This design was run with modified .lib files in place of the original ASAP7 PDK's. Gate delays, capacitances and power were changed (see the excerpt below), so these are not the results of the original ASAP7. The PDK's .lef, .gds and wire RC files are unchanged.

## src/rtl/pipeline_memd_stage7.sv

```systemverilog
// Memory-data stage: waits for the DRAM/system-bus acknowledge, extracts and extends
// load data, flags misaligned accesses and timeouts, and registers results for WB.
module pipeline_memd_stage7 #(
  parameter int unsigned TIMEOUT = 255
) (
  input  logic        clk,
  input  logic        reset,
  input  logic        stall,
  input  logic        is_dram_MEMP,
  input  logic [63:0] pc_MEMP,
  input  logic [1:0]  rf_wr_sel_MEMP,
  input  logic        rf_wr_en_MEMP,
  input  logic [63:0] alu_result_MEMP,
  input  logic [4:0]  rd_MEMP,
  input  logic [2:0]  mem_rd_ctrl_MEMP,
  input  logic [2:0]  mem_wr_ctrl_MEMP,
  input  logic [63:0] dram_dout,
  input  logic        dram_ready,
  input  logic [63:0] sys_bus_dout,
  input  logic        sys_bus_ready,
  output logic        stall_req,
  output logic [63:0] pc_MEMD,
  output logic [1:0]  rf_wr_sel_MEMD,
  output logic        rf_wr_en_MEMD,
  output logic [63:0] alu_result_MEMD,
  output logic [4:0]  rd_MEMD,
  output logic [63:0] mem_data_MEMD,
  output logic [1:0]  mem_err_MEMD
);

  localparam int unsigned CNT_W = 8;
  localparam logic [0:0] IDLE = 1'b0;
  localparam logic [0:0] WAIT = 1'b1;

  localparam logic [1:0] ERR_NONE     = 2'd0;
  localparam logic [1:0] ERR_MISALIGN = 2'd1;
  localparam logic [1:0] ERR_TIMEOUT  = 2'd2;

  logic [0:0]       state_q, state_d;
  logic [CNT_W-1:0] cnt_q, cnt_d;

  logic [63:0] pc_d, alu_result_d, mem_data_d;
  logic [1:0]  rf_wr_sel_d, mem_err_d;
  logic        rf_wr_en_d;
  logic [4:0]  rd_d;

  logic [2:0]  addr_lo;
  logic        misaligned, access, ready, at_limit, timeout, stall_req_int;
  logic [63:0] dout, load_data;

  // Shared width code: 1/2 byte, 3/4 half, 5/6 word, 7 doubleword.
  function automatic logic misaligned_f(input logic [2:0] code, input logic [2:0] a);
    logic m;
    case (code)
      3'd3, 3'd4: m = a[0];
      3'd5, 3'd6: m = |a[1:0];
      3'd7:       m = |a;
      default:    m = 1'b0;
    endcase
    return m;
  endfunction

  // Lane select from the aligned doubleword, then sign/zero extend.
  function automatic logic [63:0] load_ext(input logic [2:0] code, input logic [2:0] a,
                                           input logic [63:0] d);
    logic [63:0] sb, sh, sw, r;
    sb = d >> {a, 3'b000};
    sh = d >> {a[2:1], 4'b0000};
    sw = d >> {a[2], 5'b00000};
    case (code)
      3'd1:    r = {{56{sb[7]}}, sb[7:0]};
      3'd2:    r = {56'd0, sb[7:0]};
      3'd3:    r = {{48{sh[15]}}, sh[15:0]};
      3'd4:    r = {48'd0, sh[15:0]};
      3'd5:    r = {{32{sw[31]}}, sw[31:0]};
      3'd6:    r = {32'd0, sw[31:0]};
      3'd7:    r = d;
      default: r = 64'd0;
    endcase
    return r;
  endfunction

  always_comb begin
    addr_lo    = alu_result_MEMP[2:0];
    misaligned = misaligned_f(mem_rd_ctrl_MEMP, addr_lo) | misaligned_f(mem_wr_ctrl_MEMP, addr_lo);
    access     = (|(mem_rd_ctrl_MEMP | mem_wr_ctrl_MEMP)) & ~misaligned;
    ready      = is_dram_MEMP ? dram_ready : sys_bus_ready;
    dout       = is_dram_MEMP ? dram_dout : sys_bus_dout;
    load_data  = load_ext(mem_rd_ctrl_MEMP, addr_lo, dout);
    at_limit   = (state_q == WAIT) && (cnt_q == CNT_W'(TIMEOUT));
    timeout    = access & ~ready & at_limit;
    stall_req_int = access & ~ready & ~at_limit;
  end

  // Held low during reset so the front end is not frozen by stale MEMP inputs.
  assign stall_req = reset & stall_req_int;

  // Next-state and next-output logic.
  always_comb begin
    state_d      = state_q;
    cnt_d        = cnt_q;
    pc_d         = pc_MEMD;
    rf_wr_sel_d  = rf_wr_sel_MEMD;
    rf_wr_en_d   = rf_wr_en_MEMD;
    alu_result_d = alu_result_MEMD;
    rd_d         = rd_MEMD;
    mem_data_d   = mem_data_MEMD;
    mem_err_d    = mem_err_MEMD;
    if (!stall) begin
      if (stall_req_int) begin
        rf_wr_en_d = 1'b0;
        mem_err_d  = ERR_NONE;
        if (state_q == IDLE) begin
          state_d = WAIT;
          cnt_d   = CNT_W'(1);
        end else begin
          cnt_d = cnt_q + CNT_W'(1);
        end
      end else begin
        state_d      = IDLE;
        cnt_d        = '0;
        pc_d         = pc_MEMP;
        rf_wr_sel_d  = rf_wr_sel_MEMP;
        alu_result_d = alu_result_MEMP;
        rd_d         = rd_MEMP;
        rf_wr_en_d   = rf_wr_en_MEMP & ~misaligned & ~timeout;
        mem_data_d   = (misaligned | timeout) ? 64'd0 : load_data;
        if (misaligned)   mem_err_d = ERR_MISALIGN;
        else if (timeout) mem_err_d = ERR_TIMEOUT;
        else              mem_err_d = ERR_NONE;
      end
    end
  end

  always_ff @(posedge clk or negedge reset) begin
    if (!reset) begin
      state_q         <= IDLE;
      cnt_q           <= '0;
      pc_MEMD         <= '0;
      rf_wr_sel_MEMD  <= '0;
      rf_wr_en_MEMD   <= 1'b0;
      alu_result_MEMD <= '0;
      rd_MEMD         <= '0;
      mem_data_MEMD   <= '0;
      mem_err_MEMD    <= '0;
    end else begin
      state_q         <= state_d;
      cnt_q           <= cnt_d;
      pc_MEMD         <= pc_d;
      rf_wr_sel_MEMD  <= rf_wr_sel_d;
      rf_wr_en_MEMD   <= rf_wr_en_d;
      alu_result_MEMD <= alu_result_d;
      rd_MEMD         <= rd_d;
      mem_data_MEMD   <= mem_data_d;
      mem_err_MEMD    <= mem_err_d;
    end
  end

endmodule
```

## config.mk

```make
export PLATFORM = asap7
export DESIGN_NAME = pipeline_memd_stage7
export DESIGN_NICKNAME = d
export VERILOG_FILES = /design/src/rtl/pipeline_memd_stage7.sv
export SDC_FILE = /design/constraint.sdc
export NUM_CORES = 1
export LEC_CHECK = 0
export BUFFER_PORTS_ARGS = -buffer_cell BUFx2_ASAP7_75t_R
export CORE_ASPECT_RATIO = 2
export CORE_MARGIN = 1
export CORE_UTILIZATION = 45
export CORNER = TC
export CTS_BUF_LIST = BUFx16f_ASAP7_75t_R
export CTS_CLUSTER_DIAMETER = 40
export DETAILED_ROUTE_END_ITERATION = 6
export PLACE_DENSITY = 0.85
export SLEW_MARGIN = 20
export SYNTH_ARGS = -nofsm -noshare
export SYNTH_HDL_FRONTEND = slang
export SYNTH_SLANG_ARGS = --single-unit
export TC_NLDM_LIB_FILES = /design/modified/asap7sc7p5t_AO_RVT_TT_nldm_211120.lib /design/modified/asap7sc7p5t_INVBUF_RVT_TT_nldm_220122.lib /design/modified/asap7sc7p5t_OA_RVT_TT_nldm_211120.lib /design/modified/asap7sc7p5t_SIMPLE_RVT_TT_nldm_211120.lib /design/modified/asap7sc7p5t_SEQ_RVT_TT_nldm_220123.lib
```

## constraint.sdc

```tcl
# times in ps, capacitances in fF
create_clock -name clk -period 525 [get_ports clk]
set_input_delay 131.25 -clock clk [delete_from_list [all_inputs] [get_ports clk]]
set_output_delay 131.25 -clock clk [all_outputs]
set_load 5 [all_outputs]
```

## asap7_excerpts/config.mk

```make
# Some lines of asap7/config.mk
# The design's config.mk overrides what is set with ?=.
export DONT_USE_CELLS          = *x1p*_ASAP7* *xp*_ASAP7*
export DONT_USE_CELLS          += SDF* ICG*
export PLACE_DENSITY ?= 0.60
export MIN_ROUTING_LAYER       ?= M2
export MIN_CLK_ROUTING_LAYER   ?= M4
export MAX_ROUTING_LAYER       ?= M7
```

## asap7_excerpts/tech.lef

```lef
# Some lines of asap7/lef/asap7_tech_1x_201209.lef
LAYER M1
  TYPE ROUTING ;
  DIRECTION VERTICAL ;
  PITCH 0.036 ;
  WIDTH 0.018 ;
END M1
LAYER M2
  TYPE ROUTING ;
  DIRECTION HORIZONTAL ;
  WIDTH 0.018 ;
  PITCH 0.045 0.036 ;
END M2
LAYER M3
  TYPE ROUTING ;
  DIRECTION VERTICAL ;
  PITCH 0.036 ;
  WIDTH 0.018 ;
END M3
LAYER M4
  TYPE ROUTING ;
  DIRECTION HORIZONTAL ;
  PITCH 0.048 ;
  WIDTH 0.024 ;
END M4
LAYER M5
  TYPE ROUTING ;
  DIRECTION VERTICAL ;
  PITCH 0.048 ;
  WIDTH 0.024 ;
END M5
LAYER M6
  TYPE ROUTING ;
  DIRECTION HORIZONTAL ;
  PITCH 0.064 ;
  WIDTH 0.032 ;
END M6
LAYER M7
  TYPE ROUTING ;
  DIRECTION VERTICAL ;
  PITCH 0.064 ;
  WIDTH 0.032 ;
  TYPE ROUTING ;
  DIRECTION VERTICAL ;
END M7
# Some lines of asap7/lef/asap7sc7p5t_28_R_1x_220121a.lef
SITE asap7sc7p5t
  CLASS CORE ;
  SIZE 0.054 BY 0.270 ;
END asap7sc7p5t
```

## asap7_excerpts/setRC.tcl

```tcl
# Some lines of asap7/setRC.tcl
# Resistance in kohm and capacitance in fF, per um of wire. Final timing uses extracted values instead.
set_layer_rc -layer M2 -resistance 4.62311E-02 -capacitance 1.84542E-01
set_layer_rc -layer M3 -resistance 3.63251E-02 -capacitance 1.53955E-01
set_layer_rc -layer M4 -resistance 2.03083E-02 -capacitance 1.89434E-01
set_layer_rc -layer M5 -resistance 1.93005E-02 -capacitance 1.71593E-01
set_layer_rc -layer M6 -resistance 1.18619E-02 -capacitance 1.76146E-01
set_layer_rc -layer M7 -resistance 1.25311E-02 -capacitance 1.47030E-01
set_wire_rc -signal -resistance 3.23151E-02 -capacitance 1.73323E-01
set_wire_rc -clock -resistance 5.13971E-02 -capacitance 1.44549E-01
```

## asap7_excerpts/modified/cells.lib

```liberty
/* modified .lib: these are not the original PDK's values */
/* An excerpt, not the whole library; the values are the modified ones that the flow read. Cells:
   for some kinds of gate, the type with the most total area after synthesis (run 1). Some cells of
   the worst setup path after layout (run 1) are included. Some of that path's arcs have their delay
   table, with only the index points near the path's slews and loads. Of an arc's conditions, only
   those that set its delay on the path are kept. Further tables are examples, with their first few
   index points only. All files have the units and conditions of the first. Other cells, attributes
   and tables are omitted. */
/* /design/modified/asap7sc7p5t_AO_RVT_TT_nldm_211120.lib (modified) */
library (asap7sc7p5t_AO_RVT_TT_nldm_211120) {
  delay_model : table_lookup;
  capacitive_load_unit (1,ff);
  leakage_power_unit : "1pW";
  time_unit : "1ps";
  voltage_unit : "1V";
  nom_voltage : 0.7;
  lu_table_template (delay_template_7x7_x1) {
    variable_1 : input_net_transition;
    variable_2 : total_output_net_capacitance;
  }
  power_lut_template (power_template_7x7_x1) {
    variable_1 : input_transition_time;
    variable_2 : total_output_net_capacitance;
  }
  cell (AO21x1_ASAP7_75t_R) {
    area : 0.08748;
    leakage_power () {
      value : 127.4;
    }
    pin (Y) {
      direction : output;
      function : "(A1 * A2) + (B)";
      timing () {
        related_pin : "B";
        timing_sense : positive_unate;
        timing_type : combinational;
        when : "(!A1 * A2)";
        cell_rise (delay_template_7x7_x1) {
          index_1 ("5, 10");
          index_2 ("0.72, 1.44, 2.88");
          values ( \
            "7.28824, 8.92313, 12.0174", \
            "8.22274, 9.86081, 12.9625" \
          );
        }
      }
      internal_power () {
        related_pin : "B";
        when : "(!A1 * !A2)";
        rise_power (power_template_7x7_x1) {
          index_1 ("5, 10, 20");
          index_2 ("0.72, 1.44, 2.88");
          values ( \
            "0.0838898, 0.0872546, 0.0900094", \
            "0.080437, 0.0836117, 0.0864677", \
            "0.0770539, 0.0797296, 0.0833337" \
          );
        }
      }
    }
    pin (A1) {
      direction : input;
      capacitance : 0.494862;
    }
    pin (A2) {
      direction : input;
      capacitance : 0.507318;
    }
    pin (B) {
      direction : input;
      capacitance : 0.507956;
    }
  }
}
/* /design/modified/asap7sc7p5t_INVBUF_RVT_TT_nldm_220122.lib (modified) */
library (asap7sc7p5t_INVBUF_RVT_TT_nldm_211120) {
  lu_table_template (delay_template_7x7_x1) {
    variable_1 : input_net_transition;
    variable_2 : total_output_net_capacitance;
  }
  cell (BUFx2_ASAP7_75t_R) {
    area : 0.0729;
    leakage_power () {
      value : 201.91;
    }
    pin (Y) {
      direction : output;
      function : "A";
    }
    pin (A) {
      direction : input;
      capacitance : 0.678534;
    }
  }
  cell (BUFx6f_ASAP7_75t_R) {
    area : 0.1458;
    pin (Y) {
      direction : output;
      function : "A";
      timing () {
        related_pin : "A";
        timing_sense : positive_unate;
        timing_type : combinational;
        cell_rise (delay_template_7x7_x1) {
          index_1 ("10, 20, 40");
          index_2 ("92.16, 184.32");
          values ( \
            "47.2364, 84.8187", \
            "49.1439, 86.731", \
            "52.3403, 89.9305" \
          );
        }
      }
    }
    pin (A) {
      direction : input;
      capacitance : 1.52764;
    }
  }
  cell (INVx1_ASAP7_75t_R) {
    area : 0.04374;
    leakage_power () {
      value : 39.9039;
    }
    pin (Y) {
      direction : output;
      function : "!A";
      timing () {
        related_pin : "A";
        timing_sense : negative_unate;
        timing_type : combinational;
        cell_rise (delay_template_7x7_x1) {
          index_1 ("5, 10");
          index_2 ("0.72, 1.44, 2.88");
          values ( \
            "6.07829, 8.6603, 13.7064", \
            "7.65544, 10.222, 15.2354" \
          );
        }
      }
    }
    pin (A) {
      direction : input;
      capacitance : 0.576533;
    }
  }
}
/* /design/modified/asap7sc7p5t_OA_RVT_TT_nldm_211120.lib (modified) */
library (asap7sc7p5t_OA_RVT_TT_nldm_211120) {
  lu_table_template (delay_template_7x7_x1) {
    variable_1 : input_net_transition;
    variable_2 : total_output_net_capacitance;
  }
  cell (OA211x2_ASAP7_75t_R) {
    area : 0.11664;
    leakage_power () {
      value : 153.693;
    }
    pin (Y) {
      direction : output;
      function : "(A1 * B * C) + (A2 * B * C)";
    }
    pin (A1) {
      direction : input;
      capacitance : 0.541782;
    }
    pin (A2) {
      direction : input;
      capacitance : 0.573768;
    }
    pin (B) {
      direction : input;
      capacitance : 0.437131;
    }
    pin (C) {
      direction : input;
      capacitance : 0.448944;
    }
  }
  cell (OA31x2_ASAP7_75t_R) {
    area : 0.2187;
    pin (Y) {
      direction : output;
      function : "(A1 * B1) + (A2 * B1) + (A3 * B1)";
      timing () {
        related_pin : "A3";
        timing_sense : positive_unate;
        timing_type : combinational;
        cell_rise (delay_template_7x7_x1) {
          index_1 ("40, 80, 160");
          index_2 ("5.76, 11.52, 23.04");
          values ( \
            "32.9055, 41.5113, 58.1141", \
            "39.0442, 47.8947, 64.5226", \
            "48.0097, 56.7299, 73.4746" \
          );
        }
      }
    }
    pin (A1) {
      direction : input;
      capacitance : 0.978749;
    }
    pin (A2) {
      direction : input;
      capacitance : 0.983812;
    }
    pin (A3) {
      direction : input;
      capacitance : 1.18064;
    }
    pin (B1) {
      direction : input;
      capacitance : 0.556998;
    }
  }
}
/* /design/modified/asap7sc7p5t_SIMPLE_RVT_TT_nldm_211120.lib (modified) */
library (asap7sc7p5t_SIMPLE_RVT_TT_nldm_211120) {
  lu_table_template (delay_template_7x7_x1) {
    variable_1 : input_net_transition;
    variable_2 : total_output_net_capacitance;
  }
  power_lut_template (power_template_7x7_x1) {
    variable_1 : input_transition_time;
    variable_2 : total_output_net_capacitance;
  }
  cell (AND2x2_ASAP7_75t_R) {
    area : 0.08748;
    leakage_power () {
      value : 196.22;
    }
    pin (Y) {
      direction : output;
      function : "(A * B)";
      timing () {
        related_pin : "A";
        timing_sense : positive_unate;
        timing_type : combinational;
        cell_rise (delay_template_7x7_x1) {
          index_1 ("160, 320");
          index_2 ("1.44, 2.88");
          values ( \
            "20.3078, 22.3417", \
            "24.7499, 26.9898" \
          );
        }
      }
      internal_power () {
        related_pin : "B";
        rise_power (power_template_7x7_x1) {
          index_1 ("5, 10, 20");
          index_2 ("1.44, 2.88");
          values ( \
            "0.134825, 0.140928", \
            "0.132221, 0.138257", \
            "0.12753, 0.131033" \
          );
        }
      }
    }
    pin (A) {
      direction : input;
      capacitance : 0.589658;
    }
    pin (B) {
      direction : input;
      capacitance : 0.642113;
    }
  }
  cell (NAND2x1_ASAP7_75t_R) {
    area : 0.08748;
    leakage_power () {
      value : 104.921;
    }
    pin (Y) {
      direction : output;
      function : "(!A) + (!B)";
      timing () {
        related_pin : "A";
        timing_sense : negative_unate;
        timing_type : combinational;
        cell_rise (delay_template_7x7_x1) {
          index_1 ("5, 10, 20");
          index_2 ("0.72, 1.44");
          values ( \
            "5.91495, 7.60454", \
            "6.89272, 8.63778", \
            "8.9779, 10.6901" \
          );
        }
      }
    }
    pin (A) {
      direction : input;
      capacitance : 1.32685;
    }
    pin (B) {
      direction : input;
      capacitance : 1.32704;
    }
  }
  cell (NOR2x1_ASAP7_75t_R) {
    area : 0.08748;
    leakage_power () {
      value : 91.0897;
    }
    pin (Y) {
      direction : output;
      function : "(!A * !B)";
    }
    pin (A) {
      direction : input;
      capacitance : 1.23167;
    }
    pin (B) {
      direction : input;
      capacitance : 1.25113;
    }
  }
  cell (NOR3x1_ASAP7_75t_R) {
    area : 0.16038;
    pin (Y) {
      direction : output;
      function : "(!A * !B * !C)";
      timing () {
        related_pin : "B";
        timing_sense : negative_unate;
        timing_type : combinational;
        cell_rise (delay_template_7x7_x1) {
          index_1 ("10, 20, 40");
          index_2 ("5.76, 11.52, 23.04");
          values ( \
            "31.8223, 53.8053, 97.7304", \
            "34.4587, 56.4492, 100.41", \
            "39.3803, 61.4683, 105.344" \
          );
        }
      }
    }
    pin (A) {
      direction : input;
      capacitance : 1.61848;
    }
    pin (B) {
      direction : input;
      capacitance : 1.5722;
    }
    pin (C) {
      direction : input;
      capacitance : 1.5193;
    }
  }
  cell (OR3x1_ASAP7_75t_R) {
    area : 0.08748;
    leakage_power () {
      value : 143.24;
    }
    pin (Y) {
      direction : output;
      function : "(A) + (B) + (C)";
      timing () {
        related_pin : "A";
        timing_sense : positive_unate;
        timing_type : combinational;
        cell_rise (delay_template_7x7_x1) {
          index_1 ("5, 10, 20");
          index_2 ("0.72, 1.44");
          values ( \
            "11.442, 14.0739", \
            "12.8831, 15.51", \
            "15.3556, 17.9889" \
          );
        }
      }
    }
    pin (A) {
      direction : input;
      capacitance : 0.715726;
    }
    pin (B) {
      direction : input;
      capacitance : 0.669205;
    }
    pin (C) {
      direction : input;
      capacitance : 0.669551;
    }
  }
  cell (TIEHIx1_ASAP7_75t_R) {
    area : 0.04374;
    leakage_power () {
      value : 1.21003;
    }
    pin (H) {
      direction : output;
      function : "1";
    }
  }
  cell (XOR2x2_ASAP7_75t_R) {
    area : 0.16038;
    leakage_power () {
      value : 193.829;
    }
    pin (Y) {
      direction : output;
      function : "(A * !B) + (!A * B)";
      timing () {
        related_pin : "A";
        timing_sense : positive_unate;
        timing_type : combinational;
        when : "!B";
        cell_rise (delay_template_7x7_x1) {
          index_1 ("5, 10");
          index_2 ("1.44, 2.88, 5.76");
          values ( \
            "16.1261, 18.861, 23.5482", \
            "16.9706, 19.7037, 24.3908" \
          );
        }
      }
    }
    pin (A) {
      direction : input;
      capacitance : 0.874795;
    }
    pin (B) {
      direction : input;
      capacitance : 0.923429;
    }
  }
}
/* /design/modified/asap7sc7p5t_SEQ_RVT_TT_nldm_220123.lib (modified) */
library (asap7sc7p5t_SEQ_RVT_TT_nldm_220123) {
  lu_table_template (delay_template_7x7) {
    variable_1 : input_net_transition;
    variable_2 : total_output_net_capacitance;
  }
  power_lut_template (passive_power_template_7x1) {
    variable_1 : input_transition_time;
  }
  cell (DFFASRHQNx1_ASAP7_75t_R) {
    area : 0.37908;
    leakage_power () {
      value : 398.206;
    }
    pin (QN) {
      direction : output;
      function : "IQN";
      timing () {
        related_pin : "CLK";
        timing_sense : non_unate;
        timing_type : rising_edge;
        cell_rise (delay_template_7x7) {
          index_1 ("5, 10");
          index_2 ("0.72, 1.44");
          values ( \
            "46.1574, 50.8253", \
            "47.7096, 52.376" \
          );
        }
      }
    }
    pin (CLK) {
      direction : input;
      capacitance : 0.536963;
      internal_power () {
        when : "(!D * !RESETN * !SETN * !QN)";
        rise_power (passive_power_template_7x1) {
          index_1 ("5, 10, 20");
          values ( \
            "0.218951, 0.216569, 0.212567" \
          );
        }
      }
    }
    pin (D) {
      direction : input;
      capacitance : 0.651548;
    }
    pin (RESETN) {
      direction : input;
      capacitance : 0.858156;
    }
    pin (SETN) {
      direction : input;
      capacitance : 1.25216;
    }
    ff (IQN,IQNN) {
      clear : "!SETN";
      clocked_on : "CLK";
      next_state : "!D";
      preset : "!RESETN";
    }
  }
}
```

Results with the modified .lib:
-- Use of the excerpt's cells after synthesis (run 1)
- cells by type (cell ; count ; total area (um2)):
    DFFASRHQNx1 ; 211 ; 79.986
    AO21x1 ; 185 ; 16.184
    AND2x2 ; 183 ; 16.009
    INVx1 ; 248 ; 10.848
    OA211x2 ; 76 ; 8.865
    BUFx2 ; 79 ; 5.759
    OR3x1 ; 43 ; 3.762
    NAND2x1 ; 39 ; 3.412
    NOR2x1 ; 18 ; 1.575
    BUFx6f ; 6 ; 0.875
    NOR3x1 ; 2 ; 0.321
    OA31x2 ; 1 ; 0.219
    XOR2x2 ; 1 ; 0.160
    TIEHIx1 ; 1 ; 0.044
    other types (24) ; 296 ; 37.471
    all cells ; 1389 ; 185.487

-- Slew, load and delay along the final worst setup path (run 1)
Loads are pin plus wire capacitance. Wire resistance can move a delay away from a plain table lookup.
- path type: input to register
- arrival at the input port: 131.2 ps
- arc by arc (cell ; pins ; edges ; wire delay to the input (ps) ; slew at the input (ps) ; fanout ; load (fF) ; arc delay (ps)):
    BUFx3 ; A->Y ; rise->rise ; 0.0 ; 0.1 ; 13 ; 14.77 ; 17.8
    BUFx6f ; A->Y ; rise->rise ; 0.9 ; 31.8 ; 144 ; 138.35 ; 31.1
    AND2x2 ; A->Y ; rise->rise ; 73.1 ; 251.6 ; 2 ; 1.56 ; 23.0
    AO21x1 ; B->Y ; rise->rise ; 0.1 ; 8.9 ; 3 ; 2.82 ; 12.5
    OAI22x1 ; B1->Y ; rise->fall ; 0.1 ; 15.8 ; 3 ; 3.43 ; 14.3
    NOR3x1 ; B->Y ; fall->rise ; 0.3 ; 21.3 ; 9 ; 7.92 ; 42.1
    OA31x2 ; A3->Y ; rise->rise ; 1.0 ; 76.9 ; 32 ; 20.79 ; 54.7
    AO221x1 ; C->Y ; rise->rise ; 11.9 ; 84.7 ; 1 ; 0.93 ; 20.0
- arrival time: 434.4 ps
- data required time: 548.3 ps
- setup slack: 114.0 ps

Results with the modified .lib:
==> results of run 1 <==
-- layer usage --
layer / global-route usage / vias up
M1: - / 5555
M2: 0.3014 / 8021
M3: 0.2098 / 1711
M4: 0.07855 / 119
M5: 0.01864 / 2
M6: 0 / 0
M7: 0 / -
-- worst paths after layout --
kind                              startpoint                  end  slack (ps)  depth (start not counted)
max                             is_dram_MEMP    mem_data_MEMD[34]         114                          8
min                        mem_data_MEMD[28]    mem_data_MEMD[28]          49                          1
max reg2reg                         cnt_q[0]          pc_MEMD[25]         197                          7
min reg2reg                mem_data_MEMD[28]    mem_data_MEMD[28]          49                          1
max in group asynchronous              reset  alu_result_MEMD[14]         322                          2
min in group asynchronous              reset  alu_result_MEMD[61]          99                          1
-- state kept, by name, summed over array words and instances (netlist names) --
| register | count |
|---|---|
| rd_MEMD | 5 |
| mem_err_MEMD | 2 |
| alu_result_MEMD | 64 |
| rf_wr_sel_MEMD | 2 |
| rf_wr_en_MEMD | 1 |
| mem_data_MEMD | 64 |
| cnt_q | 8 |
| state_q | 1 |
| pc_MEMD | 64 |
-- power by group --
group | switching, W | total [W] | leakage, nW | internal, W
sequential | 0.0000177 | 0.000357 | 47.3 | 0.000339
combinational | 0.000292 | 0.000436 | 144 | 0.000144
clock | 0.000184 | 0.000304 | 8.83 | 0.000120
-- logic make-up after synthesis --
logic type / after synthesis / share of synthesized area
compound gates: 469 / 0.2925
xor+xnor: 1 / 0.0008646
buf+inv: 391 / 0.1229
flops: 211 / 0.4312
other cells: 1 / 0.0002358
simple gates: 316 / 0.1523
-- area by class of cell --
cell class / instances / area share
multi-input cells: 786 / 0.3594
flip-flops and latches: 211 / 0.3477
repair buffers: 492 / 0.1608
inverters: 249 / 0.04748
tie cells: 211 / 0.04012
well taps: 212 / 0.02688
clock buffers: 11 / 0.01534
clock inverters: 5 / 0.002219
-- Yosys cell counts (all sizes together), types with 27 or more instances --
master,instances
INV,249
AO21,185
AO221,33
OR3,43
OAI21,35
NAND2,39
OA211,76
OAI22,27
AOI22,30
AND2,183
BUF,142
DFFASRHQN,211
-- worst max-delay path, delay by kind of cell --
| kind | cells | cell delay, ps |
|---|---|---|
| AND/OR/NAND/NOR | 2 | 65 |
| AO/OA/AOI/OAI | 4 | 102 |
| buffers and inverters | 2 | 49 |
-- layout by cell type, fill, tap and decap left out, types with 2 or more instances in the layout --
cell / n
BUFx2: 476
OA21x2: 10
BUFx16f: 11
AOI21x1: 11
OR4x1: 3
OR3x1: 43
BUFx3: 10
DFFASRHQNx1: 211
INVx5: 2
AOI221x1: 7
TIEHIx1: 211
BUFx24: 2
INVx2: 2
INVx1: 248
NOR2x1: 18
AND3x1: 16
OR2x2: 6
OR4x2: 2
AO32x1: 26
AND2x2: 183
NOR3x1: 2
OAI21x1: 35
AOI22x1: 30
OAI22x1: 27
BUFx6f: 3
AO21x1: 185
OA33x2: 2
AOI211x1: 23
AO211x2: 2
AO221x1: 33
NAND2x1: 39
OA211x2: 76
-- metrics by stage --
step / setup WS, ps / std cells
2_1_floorplan: 163.4 / 1599
3_3_place_gp: 125.3 / 2159
3_5_place_dp: 119.5 / 2159
4_1_cts: 123.9 / 2175
5_1_grt: 121.3 / 2177
6_report: 114.0 / 2177
==> run summary, run 1 <==
The logs give 11 for the TritonCTS buffer count and 2238 for the total number of nets in the final design. Summed over all instances, the cell type with the most area after synthesis is DFFASRHQNx1. Registers take 79.99 um^2. The clock net in this run drives a total of 211 sinks.

Derived from the worst setup path, the maximum achievable clock frequency is 2433 MHz. Sorting the synthesized cells by area gives the leading types as DFFASRHQNx1, AO21x1, AND2x2. The placeable core region was 409.6 um^2; the global-route wire length before repair was 7.713 mm.

The fraction of synthesized cell area taken by the top area cell type is 0.4312. The number of buffers inserted to repair setup after CTS is 0, and the M2 wire length is 1.670 mm. Port buffering added 478 buffers. The kind of capture point of the worst setup path is a register.

The die span in y works out to 30.71 um. The logs give 0 for the number of hold violations in the final report and 0 for the setup-violating endpoint count in the final report. The average cell area after synthesis is 0.1335 um^2, and the number of global-route vias before repair is 13183. The cell with the largest stage delay on the worst path was OA31x2. The number of resized instances in the post-cts repair step is 0, and the total of hold buffers inserted after clock tree synthesis is 0.

For the initial cell density of the core, the log shows 0.4529. The ratio of final minimum period to clock period was 0.7829. The most used flip-flop cell after synthesis is DFFASRHQNx1. After routing the design area is 230.0 um^2. The tools report the length of routed M4 wiring as 1.343 mm.

Final estimated routing congestion in global placement: 0.6089. Async set-or-reset flop fraction in the synthesized netlist: 1.000. The first detailed-routing pass ran for 5 iterations. The post-synthesis instance total came out at 1389. The highest metal layer with signal wires was M6.

For this block, the routed nets add up to 5.288 mm of wire. For this design the ratio of total power to cell area is 4767 nW/um^2. The share of final-layout standard cells stronger than drive strength 1 was 0.4051; the total negative slack for setup checks was 0 ps. After detailed routing, the number of vias per cell comes to 7.078.

The number of levels in the clock H-tree came out at 1. The number of vias after detailed routing is 15408, and the global routing usage summed across all routing layers is 0.1217. The mean routed wirelength per cell works out to 2.429 um. The warning count from the yosys run is 1.

The wire-length estimate of the detail-placed layout is 4.144 mm. The worst-case clock buffer depth is 3. Setup repair after global routing left no endpoint under its margin. Clock-pin slew was measured on the worst setup and hold paths at 13 ps. 0 antenna diodes ended up in the layout. The tools report the total standard cell area after synthesis as 185.5 um^2. Counting the fill cells in the layout gives 1985.

Entering global routing, the biggest net connects 176 pins. The relative slew slack is 0.1593, and the horizontal die dimension is 16.36 um. In the routed design, unresolved DRC markers number 0. The worst setup path is launched from a primary input.

For the final core utilization, the log shows 0.5616. The flow ran to the end, and the final reports show no timing, DRC or antenna violations. The run gives 0 as the number of nets with antenna violations after detailed routing.

Summed over all layers, the global routing overflow is 0. 479 I/O pins were placed. The highest fanout seen on the critical path came out at 144. For the critical path required time, the log shows 548 ps. The analysis attributes to cell leakage a power of 199.7 nW. The area of the multi-input gates is 82.67 um^2.

Synthesis inferred 211 register bits. The floorplan has 106 rows. Clock skew on the completed layout was measured at 5.118 ps. Clock latency of the later-clocked register in the worst-skew pair: 43 ps.

The max-capacitance violation count is 0, and the shortest period the worst path allows is 411.0 ps. Once placement finished, the instance area stood at 225.1 um^2. The worst hold-check path type was register to register.

The highest ir drop seen on vdd is 2.983 mV. The run gives 0.001097 W as the total power of the final layout. The max-slew violation count is 0, and the post-synthesis to final-layout area growth is 24.01%.

For this run, the slowest stage of the critical path takes 55 ps. The arrival time at the worst endpoint was 434 ps. Measured slew at the worst slew-check pin: 269.0 ps. For the proportion of synthesized chip area in sequential cells, the log shows 0.4312. The tree is rooted in a BUFx16f. The logs give 38 for the number of distinct library cells after synthesis and 519 for the number of DRC violations after detailed-routing iteration 0. The critical path in this run is classified as primary input to register. The full die area came out at 502.3 um^2. The critical path goes through BUFx3 > BUFx6f > AND2x2 > AO21x1 > OAI22x1 > NOR3x1 > OA31x2 > AO221x1. TritonCTS built the clock tree.

After detailed routing, the M3 layer carries 2.162 mm of wire. The tools report the smallest hold slack as 48.97 ps.
Note: power is estimated with default switching activity, not from simulation.
==> inputs of run 2 (changes only) <==
Clock period 525 ps to 410 ps, I/O delays scaled along.
Results with the modified .lib:
==> run summary, run 2 (same netlist as run 1, synthesis figures left out) <==
The routing usage on M3 was 0.2113 (+0.001537); the number of global-route vias before repair was 13314 (+0.99%). The clock latency of the later-clocked register in the worst-skew pair is 43 ps (about the same), and the via density per instance is 7.089 (+0.16%). The HPWL reported at the end of detailed placement was 4.211 mm (+1.6%); the standard-cell row count was 106 (unchanged).

The aggregate global routing overflow is 0 (unchanged), and the number of nets with antenna violations after detailed routing is 0 (unchanged). The share of final-layout standard cells stronger than drive strength 1 came out at 0.4077 (+0.002619). In the layout the commonest cells are BUFx2, INVx1, DFFASRHQNx1, TIEHIx1, AO21x1. The run gives 199.5 nW (about the same) as the leakage power summed over all cells.

The number of vias after detailed routing was 15482 (+0.48%); the arrival time at the worst endpoint was 246 ps (-188 ps). The leading cell type in the layout, fill and taps excluded was BUFx2. For the final estimated routing congestion in global placement, the log shows 0.5838 (-4.1%). The largest net degree at the start of global routing was 105 (-40%). Measured slew at the worst slew-check pin: 155.6 ps (-113.4 ps). The setup-violating endpoint count in the final report was 0 (unchanged). The run gives 0.2944 (-0.006965) as the M2 track utilization from global routing. The worst setup path is captured at an output port. The mean routed wirelength per cell is 2.424 um (-0.23%), and the highest ir drop seen on vdd is 3.552 mV (+19%). TritonCTS built the clock tree. The run gives 11 (unchanged) as the TritonCTS buffer count. Source of the worst hold timing path: mem_data_MEMD[13].

The die span in y is 30.71 um (unchanged), and the slack of the worst reg-to-reg path is 105 ps (-92 ps). The max-slew violation count is 0 (unchanged), and the number of sinks on the clock net is 211 (unchanged). The clock-pin transition on the worst setup and hold timing paths is 14 ps (about the same), and the smallest hold slack is 49.09 ps (+0.1164 ps). The filler cell count is 1991 (+0.30%), and the total of hold buffers inserted after clock tree synthesis is 0 (unchanged). The horizontal die dimension was 16.36 um (unchanged); the global routing usage summed across all routing layers was 0.1222 (+0.0004365). The number of levels in the clock H-tree is 1 (unchanged). The type of the worst setup path was register to output port. The end of the worst register-to-register path was pc_MEMD[59]. The power per standard cell area was 6116 nW/um^2 (+28%); the ratio of final minimum period to clock period was 0.8508. The global-route wire length before repair is 7.754 mm (+0.53%). Final routed wirelength across all metal layers: 5.293 mm (about the same). The number of antenna diodes came out at 0 (unchanged). For the number of resized instances in the post-cts repair step, the log shows 0 (unchanged).

Setup repair after global routing left no endpoint under its margin. The tools report the pre-CTS setup slack as 66.98 ps (-52.47 ps). The worst clock skew was 4.409 ps (-0.7085 ps). The number of buffers inserted to repair setup after CTS was 0 (unchanged). The initial cell density of the core was 0.4529 (unchanged).

Final worst-path setup slack: 61.16 ps (-52.80 ps). The critical path required time was 308 ps (-241 ps). The buffer cell driving the clock tree root is BUFx16f.

The max-capacitance violation count is 0 (unchanged), and the length of the first detailed-routing pass in iterations is 4 (-1). The post-synthesis to final-layout area growth works out to 24.41%. The worst path needs 348.8 ps of the cycle, external delays included.

Static timing analysis puts the maximum clock frequency at 2867 MHz. The tools report the number of hold violations in the final report as 0 (unchanged). The logic depth of the worst register-to-register path is 7 (unchanged). The kind of start point of the critical path is a register. In this run the worst hold path is classified as register to register. The number of buffers inserted by port buffering was 478 (unchanged); the worst hold path depth was 1 (unchanged). The run finished with clean final reports. The logs give 0.08502 (+0.006467) for the M4 demand-to-capacity share in global routing and 0.5137 (+0.3544) for the relative slew slack.

The placeable core region is 409.6 um^2 (unchanged). The run gives 3 (unchanged) as the worst-case clock buffer depth. The logs give 2244 (+0.27%) for the total number of nets in the final design and 0 (unchanged) for the final routed DRC violation total. The tools report the number of I/O pins as 479 (unchanged). The run gives 600 (+16%) as the number of DRC violations after detailed-routing iteration 0. For hold timing, the worst endpoint is mem_data_MEMD[13]. The largest registers in the layout are alu_result_MEMD (64), mem_data_MEMD (64), pc_MEMD (64).

The total negative slack for setup checks came out at 0 ps (unchanged). In this run the most used layer during global routing was M2. The highest fanout seen on the critical path works out to 7 (-95%). The run gives 502.3 um^2 (unchanged) as the full die area. In this run the critical register-to-register path is launched from cnt_q[0].
[run 2: changes by cell type in the layout (fill, tap and decap cells not counted), sizes merged]
cell / before / now
CKINVDC: 0 / 3
BUF: 503 / 509
INV: 254 / 252
[run 2: cell type report]
cell class	instances	area (um^2)	area share
multi-input combinational	786	82.67	0.3582
sequential	211	79.99	0.3466
timing repair buffer	498	36.99	0.1603
inverter	249	10.92	0.04732
tie	211	9.229	0.03999
tap	212	6.182	0.02679
clock buffer	11	3.528	0.01529
clock inverter	6	1.254	0.005434
[run 2: how the worst max path moves through the flow]
stage | start | endpoint | slack, ps | cells after the start
floorplan | mem_rd_ctrl_MEMP[1] | stall_req | 106 | 5
global placement | mem_rd_ctrl_MEMP[2] | stall_req | 68 | 6
detailed placement | mem_rd_ctrl_MEMP[2] | stall_req | 67 | 6
CTS | cnt_q[0] | stall_req | 60 | 5
global route | cnt_q[0] | stall_req | 53 | 5
finish | cnt_q[0] | stall_req | 61 | 5
[run 2: report_power, final]
part | internal, W | switching (W) | total (W)
clock | 0.000156 | 0.000242 | 0.000398
sequential | 0.000434 | 0.0000226 | 0.000457
combinational | 0.000183 | 0.000373 | 0.000557
[run 2: stage by stage]
stage,area [um^2],total power [W],instances,util
finish,230.8,0.001411,2184,0.5634
global route,230.8,0.001456,2184,0.5634
CTS,230.8,0.001413,2184,0.5634
detailed placement,226.0,0.001017,2167,0.5518
global placement,226.0,0.001012,2167,0.5518
floorplan,194.7,0.0008674,1599,-
[run 2: metal layers]
layer | share of wire | wire length (um)
M2 | 0.30 | 1611
M3 | 0.41 | 2178
M4 | 0.26 | 1389
M5 | 0.021 | 113
M6 | 0.00019 | 1
M7 | 0 | 0
[run 2: worst max-delay path, cell delays in order (launching register included)]
cell	delay [ps]
DFFASRHQNx1	67
OR4x2	51
OR3x1	32
AND5x2	23
AND2x2	12
BUFx2	16
